`config.mk`:
```
export PLATFORM = asap7
export DESIGN_NAME = matmul_ctrl_flat
export DESIGN_NICKNAME = d
export VERILOG_FILES = /design/src/rtl/matmul_ctrl_if.sv /design/src/rtl/matmul_ctrl.sv /design/src/flat_wrapper.sv
export SDC_FILE = /design/constraint.sdc
export NUM_CORES = 1
export LEC_CHECK = 0
export BUFFER_PORTS_ARGS = -buffer_cell BUFx2_ASAP7_75t_R
export CORE_ASPECT_RATIO = 1.75
export CORE_MARGIN = 1.5
export CORE_UTILIZATION = 46
export CORNER = TC
export CTS_CLUSTER_SIZE = 24
export DETAILED_ROUTE_END_ITERATION = 8
export HOLD_SLACK_MARGIN = 3.0
export PLACE_DENSITY = 0.74
export SYNTH_ARGS = -nofsm -noshare
export SYNTH_HDL_FRONTEND = slang
export SYNTH_SLANG_ARGS = --single-unit
```
`constraint.sdc`:
```
# times in ps, capacitances in fF
create_clock -name clk -period 1730 [get_ports clk]
set_clock_uncertainty 15 [all_clocks]
set_input_delay 259.5 -clock clk [delete_from_list [all_inputs] [get_ports clk]]
set_output_delay 259.5 -clock clk [all_outputs]
set_load 2 [all_outputs]
```
`src/rtl/matmul_ctrl_if.sv`:
```
// Bus bundle between the matmul sequencer, its host loader and the A/B/C RAMs.
// slave = the sequencer; master = the host/RAM side that drives it.
interface matmul_ctrl_if #(
  parameter int DW = 8,
  parameter int AW = 6,
  parameter int OW = 19
);
  logic          start;
  logic          host_wr;
  logic          host_sel;
  logic [AW-1:0] host_addr;
  logic [DW-1:0] host_din;
  logic [DW-1:0] a_dout;
  logic [DW-1:0] b_dout;
  logic [AW-1:0] addr_a;
  logic [AW-1:0] addr_b;
  logic [DW-1:0] mdi_ab;
  logic          mwr_a;
  logic          mwr_b;
  logic [AW-1:0] addr_c;
  logic [OW-1:0] c_data;
  logic          c_wr;
  logic          busy;
  logic          done;

  modport slave (
    input  start, host_wr, host_sel, host_addr, host_din, a_dout, b_dout,
    output addr_a, addr_b, mdi_ab, mwr_a, mwr_b, addr_c, c_data, c_wr, busy, done
  );

  modport master (
    output start, host_wr, host_sel, host_addr, host_din, a_dout, b_dout,
    input  addr_a, addr_b, mdi_ab, mwr_a, mwr_b, addr_c, c_data, c_wr, busy, done
  );
endinterface

```
`src/rtl/matmul_ctrl.sv`:
```
// Sequencer for an NxN signed matrix multiply C = A x B over single-port RAMs.
// Owns RAM arbitration (host loads only while idle), address generation and the MAC.
module matmul_ctrl #(
  parameter int N  = 8,
  parameter int DW = 8,
  parameter int AW = 6,
  parameter int OW = 19
) (
  input  logic clk,
  input  logic rst_n,
  matmul_ctrl_if.slave bus
);

  localparam int CW = $clog2(N);
  localparam logic [CW-1:0] KMAX = CW'(N - 1);

  typedef enum logic [2:0] {
    S_IDLE,
    S_RUN,
    S_LAST,
    S_WRITE,
    S_DONE
  } state_e;

  state_e                state_q, state_d;
  logic [CW-1:0]         row_q, row_d;
  logic [CW-1:0]         col_q, col_d;
  logic [CW-1:0]         k_q, k_d;
  logic                  valid_q, valid_d;
  logic signed [OW-1:0]  acc_q, acc_d;
  logic signed [2*DW-1:0] prod;
  logic                  last_k;
  logic                  last_el;

  assign last_k  = (k_q == KMAX);
  assign last_el = (row_q == KMAX) && (col_q == KMAX);
  assign prod    = $signed(bus.a_dout) * $signed(bus.b_dout);

  // ---------------------------------------------------------------------------
  // FSM: state register
  always_ff @(posedge clk) begin
    if (!rst_n) state_q <= S_IDLE;
    else        state_q <= state_d;
  end

  // FSM: next state
  always_comb begin
    state_d = state_q;
    unique case (state_q)
      S_IDLE:  if (bus.start) state_d = S_RUN;
      S_RUN:   if (last_k) state_d = S_LAST;
      S_LAST:  state_d = S_WRITE;
      S_WRITE: state_d = last_el ? S_DONE : S_RUN;
      S_DONE:  state_d = S_IDLE;
      default: state_d = S_IDLE;
    endcase
  end

  // FSM: outputs and RAM port mux. Host owns the A/B ports outside compute;
  // during compute its writes are dropped rather than deferred.
  always_comb begin
    bus.busy   = 1'b0;
    bus.c_wr   = 1'b0;
    bus.done   = 1'b0;
    bus.addr_a = bus.host_addr;
    bus.addr_b = bus.host_addr;
    bus.mwr_a  = 1'b0;
    bus.mwr_b  = 1'b0;
    unique case (state_q)
      S_IDLE, S_DONE: begin
        bus.mwr_a = bus.host_wr & ~bus.host_sel;
        bus.mwr_b = bus.host_wr &  bus.host_sel;
        bus.done  = (state_q == S_DONE);
      end
      S_RUN, S_LAST, S_WRITE: begin
        bus.busy = 1'b1;
        // N is a power of two, so row*N+k is a plain concatenation
        bus.addr_a = {row_q, k_q};
        bus.addr_b = {k_q, col_q};
        bus.c_wr   = (state_q == S_WRITE);
      end
      default: ;
    endcase
  end

  assign bus.mdi_ab = bus.host_din;
  assign bus.addr_c = {row_q, col_q};
  assign bus.c_data = acc_q;

  // ---------------------------------------------------------------------------
  // Counters and MAC. valid trails RUN by one cycle to line up with RAM latency.
  always_comb begin
    row_d   = row_q;
    col_d   = col_q;
    k_d     = k_q;
    valid_d = (state_q == S_RUN);
    acc_d   = valid_q ? acc_q + {{(OW-2*DW){prod[2*DW-1]}}, prod} : acc_q;
    unique case (state_q)
      S_IDLE: begin
        if (bus.start) begin
          row_d = '0;
          col_d = '0;
          k_d   = '0;
          acc_d = '0;
        end
      end
      S_RUN: k_d = k_q + 1'b1;
      S_WRITE: begin
        k_d   = '0;
        acc_d = '0;
        col_d = col_q + 1'b1;
        if (col_q == KMAX) row_d = row_q + 1'b1;
      end
      default: ;
    endcase
  end

  always_ff @(posedge clk) begin
    if (!rst_n) begin
      row_q   <= '0;
      col_q   <= '0;
      k_q     <= '0;
      valid_q <= 1'b0;
      acc_q   <= '0;
    end else begin
      row_q   <= row_d;
      col_q   <= col_d;
      k_q     <= k_d;
      valid_q <= valid_d;
      acc_q   <= acc_d;
    end
  end

endmodule
```
`src/flat_wrapper.sv`:
```
// flat-port wrapper written by rule: the top's interface ports become plain ports
module matmul_ctrl_flat 
#(
  parameter int N  = 8,
  parameter int DW = 8,
  parameter int AW = 6,
  parameter int OW = 19
)
  (clk, rst_n, bus_start, bus_host_wr, bus_host_sel, bus_host_addr, bus_host_din, bus_a_dout, bus_b_dout, bus_addr_a, bus_addr_b, bus_mdi_ab, bus_mwr_a, bus_mwr_b, bus_addr_c, bus_c_data, bus_c_wr, bus_busy, bus_done);
  matmul_ctrl_if #(.DW(DW), .AW(AW), .OW(OW)) bus_i ();
  input  logic clk;
  input  logic rst_n;
  input wire logic [$bits(bus_i.start)-1:0] bus_start;
  input wire logic [$bits(bus_i.host_wr)-1:0] bus_host_wr;
  input wire logic [$bits(bus_i.host_sel)-1:0] bus_host_sel;
  input wire logic [$bits(bus_i.host_addr)-1:0] bus_host_addr;
  input wire logic [$bits(bus_i.host_din)-1:0] bus_host_din;
  input wire logic [$bits(bus_i.a_dout)-1:0] bus_a_dout;
  input wire logic [$bits(bus_i.b_dout)-1:0] bus_b_dout;
  output wire logic [$bits(bus_i.addr_a)-1:0] bus_addr_a;
  output wire logic [$bits(bus_i.addr_b)-1:0] bus_addr_b;
  output wire logic [$bits(bus_i.mdi_ab)-1:0] bus_mdi_ab;
  output wire logic [$bits(bus_i.mwr_a)-1:0] bus_mwr_a;
  output wire logic [$bits(bus_i.mwr_b)-1:0] bus_mwr_b;
  output wire logic [$bits(bus_i.addr_c)-1:0] bus_addr_c;
  output wire logic [$bits(bus_i.c_data)-1:0] bus_c_data;
  output wire logic [$bits(bus_i.c_wr)-1:0] bus_c_wr;
  output wire logic [$bits(bus_i.busy)-1:0] bus_busy;
  output wire logic [$bits(bus_i.done)-1:0] bus_done;
  assign bus_i.start = bus_start;
  assign bus_i.host_wr = bus_host_wr;
  assign bus_i.host_sel = bus_host_sel;
  assign bus_i.host_addr = bus_host_addr;
  assign bus_i.host_din = bus_host_din;
  assign bus_i.a_dout = bus_a_dout;
  assign bus_i.b_dout = bus_b_dout;
  assign bus_addr_a = bus_i.addr_a;
  assign bus_addr_b = bus_i.addr_b;
  assign bus_mdi_ab = bus_i.mdi_ab;
  assign bus_mwr_a = bus_i.mwr_a;
  assign bus_mwr_b = bus_i.mwr_b;
  assign bus_addr_c = bus_i.addr_c;
  assign bus_c_data = bus_i.c_data;
  assign bus_c_wr = bus_i.c_wr;
  assign bus_busy = bus_i.busy;
  assign bus_done = bus_i.done;
  matmul_ctrl #(.N(N), .DW(DW), .AW(AW), .OW(OW)) u_core (.clk(clk), .rst_n(rst_n), .bus(bus_i));
endmodule
```
==> results of run 1 <==
## cells by family (layout without fill, tap and decap cells)
kind of cell	count (synthesis)	count (layout)	share of synthesized area, %
buffers and inverters	146	185	10.81
XOR/XNOR	57	57	12.65
AO/OA/AOI/OAI	118	118	18.54
adder cells (fa/ha/maj)	62	62	16.00
AND/OR/NAND/NOR	233	233	29.17
flip-flops	32	32	12.83
## area by class of cell
type	instances	area (um^2)
Clock inverter	1	0.07290
Fill cell	841	76.68
Inverter	109	4.768
Timing Repair Buffer	68	4.957
Clock buffer	7	0.7436
Tap cell	122	3.558
Sequential cell	32	9.331
Multi-Input combinational cell	470	55.54
## stage by stage
step	util [%]	hold WS [ps]	setup slack (ps)	total power [mW]	cell area, um^2
after floorplan	-	53.81	644.6	0.2214	72.73
after global placement	50.21	56.86	602.5	0.2329	78.15
after detailed placement	50.21	58.89	577.6	0.2357	78.15
after CTS	50.74	58.92	635.9	0.2507	78.97
after global routing	50.74	62.76	596.3	0.2617	78.97
final	50.74	58.58	633.6	0.2505	78.97
## where the power goes
part / leakage (nW) / total [mW] / internal [mW] / switching (mW)
Clock: 0.946 / 0.0154 / 0.00755 / 0.00784
Combinational: 55.3 / 0.207 / 0.0978 / 0.109
Sequential: 7.05 / 0.0278 / 0.0249 / 0.00288
Total: 63.3 / 0.251 / 0.130 / 0.120
## per-layer routing
metal / vias up / part of all wire, % / track usage [%]
M7: - / 0 / 0
M1: 2067 / - / -
M3: 181 / 59 / 16.23
M6: 0 / 0 / 0.02608
M5: 2 / 2.4 / 1.670
M4: 40 / 6.6 / 1.194
M2: 2869 / 32 / 12.14
## path summary, 6_finish.rpt
path	depth (start not counted)	from	endpoint	slack, ps
max reg2reg	20	u_core.bus.c_data[0]$_SDFF_PN0_	u_core.bus.c_data[18]$_SDFF_PN0_	1037
min	2	u_core.bus.c_data[6]$_SDFF_PN0_	u_core.bus.c_data[6]$_SDFF_PN0_	59
min reg2reg	2	u_core.bus.c_data[6]$_SDFF_PN0_	u_core.bus.c_data[6]$_SDFF_PN0_	59
max	22	bus_b_dout[0]	u_core.bus.c_data[18]$_SDFF_PN0_	634
## synthesized netlist by cell type (all sizes together), types with 14 or more instances
cell type	number	area, um^2
INV	109	4.768
AND2	77	6.794
FA	48	9.798
XNOR2	43	6.955
BUF	37	3.091
NAND2	37	3.237
AND3	36	3.178
AO21	35	3.076
DFFHQN	32	9.331
NOR2	23	2.012
OA21	23	2.347
OR3	19	1.662
MAJ	14	1.837
OA211	14	1.633
XOR2	14	2.245
## flip-flops by register name, indices dropped and copies added (netlist names)
signal             flops
u_core.k_q             3
u_core.state_q         3
u_core.bus.c_data     19
u_core.row_q           3
u_core.col_q           3
u_core.valid_q         1
## cells in the final DEF (no fill, tap or decap), drive strengths merged
cell	instances
AO222	1
DFFHQN	32
AO31	1
INV	110
OAI22	2
NAND3	5
XNOR2	43
OR4	9
AND4	12
OR3	19
AND2	77
MAJ	14
AO32	2
BUF	75
AND3	36
OA222	2
OA211	14
FA	48
AOI211	3
NOR2	23
AOI22	5
OA21	23
NAND2	37
OA31	1
OAI21	13
AO221	5
OR5	2
AO22	2
AOI21	8
OR2	13
XOR2	14
AO211	1
AO21	35
## worst max-delay path: cells and delay by family
family | cells | cell delay (ps)
simple gates | 5 | 188
buf+inv | 5 | 130
compound gates | 4 | 122
fa+ha+maj | 7 | 388
xor+xnor | 1 | 36
==> impl_results.md, run 1 <==
* Rows at 61
* CTS Buf Count at 5
* DR WL M3 at 767 um
* RSZ-0062 raised after global routing: false
* Starting DRT DRC Count at 131
* I/O pin count at 85
* Final Hold Fails at 0
* Area grow syn2layout at 8.581%
* Tot GR Track Use at 6.589%
* Final setup TNS at 0 ps
* Clock-pin slew on the worst setup and hold paths at 21 ps
* Critical path startpoint category: input pin
* Root Buffer: BUFx4
* Worst vdd ir at 0.9936 mV
* Total of max-cap violations at 0
* Routed Antenna Nets at 0
* Fin crit share at 63.38%
* WS Path Type: input pin to flip-flop
* Sequence of cells on the critical path: BUFx2 > AND2x2 > XNOR2x2 > FAx1 > INVx1 > FAx1 > INVx1 > FAx1 > INVx1 > FAx1 > MAJx2 > INVx1 > FAx1 > OR2x2 > OA211x2 > OR4x1 > AO21x1 > AO22x1 > MAJx2 > OR5x1 > AND4x1 > AO21x2
* Starting Density at 46.73%
* DR vias/cell at 6.377
* DRC at 0
* Seq/Total Area, Yosys at 12.83%
* Worst Tran Pin Value at 189.4 ps
* # setup viols final at 0
* PortBufs at 68
* Die Wd at 12.50 um
* CTS H-Tree Depth at 2
* Routed WL at 1302 um
* Power per cell area at 3173 nW/um^2
* Post-Syn Area at 72.73 um^2
* Syn avg cell area at 0.1122 um^2
* RePlAce Congestion at 0.5391
* DRT M2 WL at 416 um
* Antenna fix cells at 0
* CTS sink cnt at 32
* Core area at 155.6 um^2
* CP Max Fanout at 18
* Largest net degree at the start of global routing at 22
* DR WL/cell at 1.609 um
* PostCTS Resize Cnt at 0
* Status: finished, final reports clean
* Final HPWL DP at 1160 um
* Via count at 5,159
* Mapped Cells at 648
* Rel. slew slack at 40.82%
* M4 WL post-DR at 86 um
* Yosys warns at 1
* DR pass1 iterations at 6
* Minimum clock period at 1096 ps
* # Post-CTS Setup Buffers at 0
* Synthesized Nets at 731
* Worst-Skew Late Latency at 56 ps
* Worst EP arrival at 1133 ps
* Slowest cell on the critical path: FAx1
* First-pass GRT wire length at 2213 um
* CTS Hold Bufs at 0
* Most used cell, CP: FAx1
* Cells after DPL at 801
* Die Y-Extent at 19.63 um
* Seq cells post-synth at 32
* Final Max Slew Viols at 0
* Leak Pwr at 63.27 nW
* Clock buffer depth at 2
* WP data required at 1766 ps
* Max Clock Freq at 912.0 MHz
* Fin cells at 809
* Layout Nets at 769
* Worst Hold Class: flip-flop to flip-flop
* Total grt overflow at 0
* CTS tree: done
* Synth Flop Type: DFFHQNx1
* Post-synth ARST share at 0%
* Share of cells above drive strength 1 at 40.76%
* Crit-path max cell delay at 118 ps
* Die area at 245.5 um^2
* Crit path capture type: flip-flop
* Library cells used by synthesis at 40
* Vias in the first global route at 5,098
(Power assumes the default switching activity.)
==> run 2: changes to the inputs <==
==> constraint.sdc (replaced) <==
# times in ps, capacitances in fF
create_clock -name clk -period 1010 [get_ports clk]
set_clock_uncertainty 15 [all_clocks]
set_input_delay 151.5 -clock clk [delete_from_list [all_inputs] [get_ports clk]]
set_output_delay 151.5 -clock clk [all_outputs]
set_load 2 [all_outputs]
==> run 2 against run 1 <==
Compared with the run above: cell count grew 1.2%; first-iteration DRC count decreased by 29%; non-clock buffer count rose by 10; sequential power up 72%; final area rose by 1.1%; sequential share of layout area is 0.13 points lower; clock power up 73%.
==> impl_results.md, run 2 (synthesis gave the netlist of run 1 again) <==
* DRT M2 WL at 403 um (-3.1%)
* Final Cell Area at 79.84 um^2 (+1.1%)
* RePlAce Congestion at 0.5274 (-2.2%)
* M4 WL post-DR at 98 um (+14%)
* DR WL/cell at 1.651 um (+2.6%)
* Crit-path leading delay family: adder cells
* Critical path startpoint category: input pin
* DRC at 0 (unchanged)
* PortBufs at 68 (unchanged)
* # Post-CTS Setup Buffers at 0 (unchanged)
* WP data required at 1046 ps (-720 ps)
* Final Hold Fails at 0 (unchanged)
* PostCTS Resize Cnt at 0 (unchanged)
* Crit path depth at 23 (+4.5%)
* CP Max Fanout at 12 (-6)
* Placed Area at 79.02 um^2 (+1.1%)
* Worst vdd ir at 1.970 mV (+98%)
* Max Clock Freq at 1055 MHz
* Worst Tran Pin Value at 163.3 ps (-26.04 ps)
* Antenna fix cells at 0 (unchanged)
* Critical path buffers and inverters at 5 (unchanged)
* Max FFs per register at 19 (unchanged)
* Most frequent cells in the layout: 109 x INVx1, 76 x AND2x2, 68 x BUFx2
* Minimum clock period at 948.0 ps
* Worst Hold Class: flip-flop to flip-flop
* Share of cells above drive strength 1 at 41.61% (+0.85 points)
* FF-to-FF path depth at 20 (unchanged)
* Worst hold path cell count at 2 (unchanged)
* CTS sink cnt at 32 (unchanged)
* Most common cell after layout, fill and taps aside: INVx1
* CTS Hold Bufs at 0 (unchanged)
* CTS Buf Count at 5 (unchanged)
* Crit-path max cell delay at 77 ps (-41 ps)
* Clock buffer depth at 2 (unchanged)
* Rows at 61 (unchanged)
* # setup viols final at 0 (unchanged)
* Via count at 5,272 (+2.2%)
* Clock-pin slew on the worst setup and hold paths at 22 ps (about the same)
* Layout Nets at 779 (+1.3%)
* Final HPWL DP at 1210 um (+4.3%)
* WS Path Type: input pin to flip-flop
* Routed Antenna Nets at 0 (unchanged)
* Rel. slew slack at 48.96% (+8.1 points)
* Sequence of cells on the critical path: BUFx2 > AND2x2 > FAx1 > INVx1 > FAx1 > XOR2x2 > FAx1 > INVx1 > FAx1 > INVx1 > FAx1 > MAJx2 > INVx1 > FAx1 > OR2x2 > OA211x2 > OR4x1 > AO21x1 > AO22x1 > MAJx2 > OR5x1 > AND4x1 > AO21x2
* Fin crit share at 93.86%
* WHS at 58.12 ps (-0.4639 ps)
* Area grow syn2layout at 9.784%
* CTS H-Tree Depth at 2 (unchanged)
* Largest net degree at the start of global routing at 22 (unchanged)
* Core area at 155.6 um^2 (unchanged)
* Most used cell, CP: FAx1
* Tot GR Track Use at 6.800% (+0.21 points)
* I/O pin count at 85 (unchanged)
* Power per cell area at 5455 nW/um^2 (+72%)
* DR WL M3 at 822 um (+7.2%)
* Final Max Slew Viols at 0 (unchanged)
* Starting DRT DRC Count at 93 (-29%)
* Slowest cell on the critical path: FAx1
* Status: finished, final reports clean
* Total grt overflow at 0 (unchanged)
* Crit path capture type: flip-flop
* Final setup TNS at 0 ps (unchanged)
* DR vias/cell at 6.437 (+0.94%)
* Total of max-cap violations at 0 (unchanged)
* Die area at 245.5 um^2 (unchanged)
* Leak Pwr at 64.38 nW (+1.8%)
* Starting Density at 46.73% (unchanged)
* CTS tree: done
* First-pass GRT wire length at 2272 um (+2.7%)
* Worst EP arrival at 984 ps (-148 ps)
* Routed WL at 1352 um (+3.8%)
* Die Y-Extent at 19.63 um (unchanged)
* DR pass1 iterations at 4 (-2)
* Worst-Skew Late Latency at 56 ps (about the same)
* Die Wd at 12.50 um (unchanged)
* RSZ-0062 raised after global routing: false
* Vias in the first global route at 5,310 (+4.2%)
* Root Buffer: BUFx4
run 2: cell count changes in the layout (fill, tap and decap cells not counted):
cell   change
BUFx3     +10
run 2: routing by layer:
| metal | global-route usage [%] | vias up |
|---|---|---|
| M1 | - | 2087 |
| M2 | 11.86 | 2919 |
| M3 | 17.33 | 220 |
| M4 | 1.277 | 44 |
| M5 | 1.637 | 2 |
| M6 | 0.02608 | 0 |
| M7 | 0 | - |
run 2: metrics by stage:
| step | setup slack (ps) | util (%) | power (mW) | cells |
|---|---|---|---|---|
| after floorplan | 32.65 | - | 0.3793 | 648 |
| after global placement | 16.48 | 50.77 | 0.4049 | 811 |
| after detailed placement | 7.009 | 50.77 | 0.4110 | 811 |
| after CTS | 65.55 | 51.30 | 0.4369 | 819 |
| after global routing | 32.24 | 51.30 | 0.4550 | 819 |
| final | 62.03 | 51.30 | 0.4355 | 819 |
run 2: final timing paths:
kind	from	to	slack [ps]
worst max-delay path	bus_b_dout[3]	u_core.bus.c_data[18]$_SDFF_PN0_	62
worst min-delay path	u_core.bus.c_data[6]$_SDFF_PN0_	u_core.bus.c_data[6]$_SDFF_PN0_	58
worst max register to register	u_core.bus.c_data[0]$_SDFF_PN0_	u_core.bus.c_data[18]$_SDFF_PN0_	318
worst min register to register	u_core.bus.c_data[6]$_SDFF_PN0_	u_core.bus.c_data[6]$_SDFF_PN0_	58
run 2: report_power, final:
group,switching (mW),internal (mW),leakage [nW]
logic,0.189,0.172,56.4
clock network,0.0137,0.0129,0.946
registers,0.00501,0.0427,7.05
run 2: final cells by class:
class,instances,area (um^2)
Multi-Input combinational cell,470,55.54
Clock inverter,1,0.07290
Clock buffer,7,0.7436
Timing Repair Buffer,78,5.832
Inverter,109,4.768
Tap cell,122,3.558
Fill cell,859,75.80
Sequential cell,32,9.331
run 2: worst min-delay path: cells and delay by family (launching register included):
family | cells | cell delay (ps)
flip-flops | 1 | 62
AND/OR/NAND/NOR | 1 | 15
AO/OA/AOI/OAI | 1 | 11
==> run 3: changes to the inputs <==
--- a/config.mk
+++ b/config.mk
@@ -8,12 +8,12 @@
 export BUFFER_PORTS_ARGS = -buffer_cell BUFx2_ASAP7_75t_R
 export CORE_ASPECT_RATIO = 1.75
 export CORE_MARGIN = 1.5
-export CORE_UTILIZATION = 46
+export CORE_UTILIZATION = 55
 export CORNER = TC
 export CTS_CLUSTER_SIZE = 24
 export DETAILED_ROUTE_END_ITERATION = 8
 export HOLD_SLACK_MARGIN = 3.0
-export PLACE_DENSITY = 0.74
+export PLACE_DENSITY = 0.85
 export SYNTH_ARGS = -nofsm -noshare
 export SYNTH_HDL_FRONTEND = slang
 export SYNTH_SLANG_ARGS = --single-unit
==> run 3 against run 2 <==
Compared with the run above: critical path depth is 2 lower; worst setup slack better by 7.6 ps; final area is 0.15% lower; sequential power hardly changed; routed wire length is 1.6% lower; critical path type unchanged; die area is 13% lower; fmax is 0.81% higher; critical endpoint unchanged; first-iteration DRC count is 2.2% lower.
==> impl_results.md, run 3 (synthesis gave the netlist of run 1 again) <==
* Status: finished, final reports clean
* Antenna fix cells at 0 (unchanged)
* Worst Tran Pin Value at 161.5 ps (-1.828 ps)
* Worst EP arrival at 977 ps (-8 ps)
* Slowest cell on the critical path: FAx1
* Sequence of cells on the critical path: BUFx2 > NAND2x1 > FAx1 > XOR2x2 > FAx1 > INVx1 > FAx1 > INVx1 > FAx1 > MAJx2 > INVx1 > FAx1 > OR2x2 > OA211x2 > OR4x1 > AO21x1 > AO22x1 > MAJx2 > OR5x1 > AND4x1 > AO21x2
* Crit path capture type: flip-flop
* # Post-CTS Setup Buffers at 0 (unchanged)
* PostCTS Resize Cnt at 0 (unchanged)
* CTS tree: done
* Fin crit share at 93.11% (-0.75 points)
* Post-Route Utilization at 62.14% (+11 points)
* Max Clock Freq at 1063 MHz (+0.81%)
* Leak Pwr at 64.93 nW (+0.85%)
* Layout Nets at 777 (-0.26%)
* DR pass1 iterations at 3 (-1)
* Total of max-cap violations at 0 (unchanged)
* RR Endpoint: u_core.bus.c_data[18]$_SDFF_PN0_
* Vias in the first global route at 5,268 (-0.79%)
* Final Max Slew Viols at 0 (unchanged)
* RSZ-0062 raised after global routing: false
* First-pass GRT wire length at 2277 um (+0.22%)
* # setup viols final at 0 (unchanged)
* Die area at 212.9 um^2 (-13%)
* Area grow syn2layout at 9.623%
* WS Path Type: input pin to flip-flop
* Final setup TNS at 0 ps (unchanged)
* Int Power at 0.2379 mW (+4.5%)
* Die Y-Extent at 18.21 um (-7.2%)
* Clock buffer depth at 2 (unchanged)
* DR vias/cell at 6.560 (+1.9%)
* Crit-path leading delay family: adder cells
* Worst Hold Class: flip-flop to flip-flop
* Power, Total at 0.4468 mW (+2.6%)
* Most used cell, CP: FAx1
* Most common cell after layout, fill and taps aside: INVx1
* Reg2reg setup slack at 312 ps (-6 ps)
* CTS H-Tree Depth at 2 (unchanged)
* Worst-Skew Late Latency at 56 ps (about the same)
* RePlAce Congestion at 0.5288 (+0.27%)
* Die Wd at 11.69 um (-6.5%)
* FF-to-FF path depth at 20 (unchanged)
* Core area at 128.3 um^2 (-18%)
* PortBufs at 68 (unchanged)
* Rows at 55 (-9.8%)
* Final HPWL DP at 1174 um (-3.0%)
* Minimum clock period at 940.4 ps (-7.582 ps)
* Share of cells above drive strength 1 at 41.44% (-0.17 points)
* Power per cell area at 5604 nW/um^2 (+2.7%)
* Routed WL at 1330 um (-1.6%)
* Most frequent cells in the layout: 109 x INVx1, 76 x AND2x2, 68 x BUFx2
* Sw frac at 46.74% (-0.95 points)
* Worst vdd ir at 1.656 mV (-16%)
* Via count at 5,281 (+0.17%)
* Switching pwr at 0.2088 mW (+0.55%)
* I/O pin count at 85 (unchanged)
* CTS sink cnt at 32 (unchanged)
* FF-to-FF Start: u_core.bus.c_data[0]$_SDFF_PN0_
* Worst hold path cell count at 2 (unchanged)
* Post-place setup slack at 13.79 ps (+6.780 ps)
* DRC at 0 (unchanged)
* Reg power frac at 10.7% (-0.3 points)
* # fillers at 719 (-16%)
* Starting DRT DRC Count at 91 (-2.2%)
* CTS Hold Bufs at 0 (unchanged)
* CTS Buf Count at 5 (unchanged)
* Routed Antenna Nets at 0 (unchanged)
* Total grt overflow at 0 (unchanged)
* Largest net degree at the start of global routing at 22 (unchanged)
* CP Max Fanout at 13 (+1)
* Tot GR Track Use at 7.844% (+1.0 points)
* Final Hold Fails at 0 (unchanged)
* Critical path startpoint category: input pin
* Origin of the worst min-delay path: u_core.bus.c_data[6]$_SDFF_PN0_
* WHS at 59.21 ps (+1.088 ps)
* Gate power share at 80.9% (-2.0 points)
* Max FFs per register at 19 (unchanged)
* Hold Crit Endpoint: u_core.bus.c_data[6]$_SDFF_PN0_
* Critical path buffers and inverters at 4 (-1)
* Starting Density at 56.68% (+10 points)
* Root Buffer: BUFx4
* DR WL/cell at 1.652 um (about the same)
* Crit-path max cell delay at 96 ps (+19 ps)
* Rel. slew slack at 49.53% (+0.57 points)
* WP data required at 1046 ps (about the same)
* Worst Setup SP: bus_b_dout[2]
* Clk network pwr share at 8.4% (+2.3 points)
* Clock-pin slew on the worst setup and hold paths at 22 ps (about the same)
* Setup ws final at 69.61 ps (+7.582 ps)
==> run 3: cell types whose count changed in the layout (fill, tap and decap cells not counted) <==
cell    change
BUFx3       -2
BUFx4f      -2
BUFx10      +1
BUFx24      +1
==> run 3: layout make-up <==
cell class / instances / area [um^2] / share of cell area (%)
Multi-Input combinational cell: 470 / 55.54 / 69.66
Sequential cell: 32 / 9.331 / 11.70
Timing Repair Buffer: 76 / 5.657 / 7.096
Inverter: 109 / 4.768 / 5.980
Tap cell: 110 / 3.208 / 4.023
Clock buffer: 7 / 1.152 / 1.445
Clock inverter: 1 / 0.07290 / 0.09144
==> run 3: worst reg2reg max path: stages (launching register included) <==
cell      delay (ps)
DFFHQNx1          62
OR3x1             38
FAx1              23
INVx1             18
FAx1              32
FAx1              29
INVx1             25
FAx1              31
MAJx2             36
MAJx2             30
INVx1             14
FAx1              26
OR2x2             32
OA211x2           41
OR4x1             44
AO21x1            25
AO22x1            33
MAJx2             37
OR5x1             55
AND4x1            23
AO21x2            25
==> run 3: power by group through the flow <==
| stage | clock network [mW] | registers [mW] | logic, mW |
|---|---|---|---|
| after floorplan | 0 | 0.0472 | 0.332 |
| after global placement | 0 | 0.0492 | 0.354 |
| after detailed placement | 0 | 0.0494 | 0.361 |
| after CTS | 0.0377 | 0.0477 | 0.362 |
| after global routing | 0.0389 | 0.0481 | 0.379 |
| final | 0.0377 | 0.0478 | 0.361 |
==> run 3: stage by stage <==
step / cells / area [um^2]
finish: 805 / 79.72
global route: 805 / 79.72
CTS: 805 / 79.72
detailed placement: 797 / 78.50
global placement: 797 / 78.50
floorplan: 648 / 72.73
==> run 3: layer usage <==
| metal | track usage (%) | vias to the layer above | wire length (um) |
|---|---|---|---|
| M1 | - | 2081 | - |
| M2 | 13.86 | 2921 | 412 |
| M3 | 20.13 | 236 | 799 |
| M4 | 1.262 | 41 | 83 |
| M5 | 1.839 | 2 | 34 |
| M6 | 0.02944 | 0 | 0 |
| M7 | 0 | - | 0 |
==> run 3: how the worst max path moves through the flow <==
stage,to,depth (start not counted)
2_1_floorplan,u_core.bus.c_data[18]$_SDFF_PN0_,23
3_3_place_gp,u_core.bus.c_data[17]$_SDFF_PN0_,20
3_5_place_dp,u_core.bus.c_data[18]$_SDFF_PN0_,21
4_1_cts,u_core.bus.c_data[18]$_SDFF_PN0_,21
5_1_grt,u_core.bus.c_data[18]$_SDFF_PN0_,21
6_report,u_core.bus.c_data[18]$_SDFF_PN0_,21
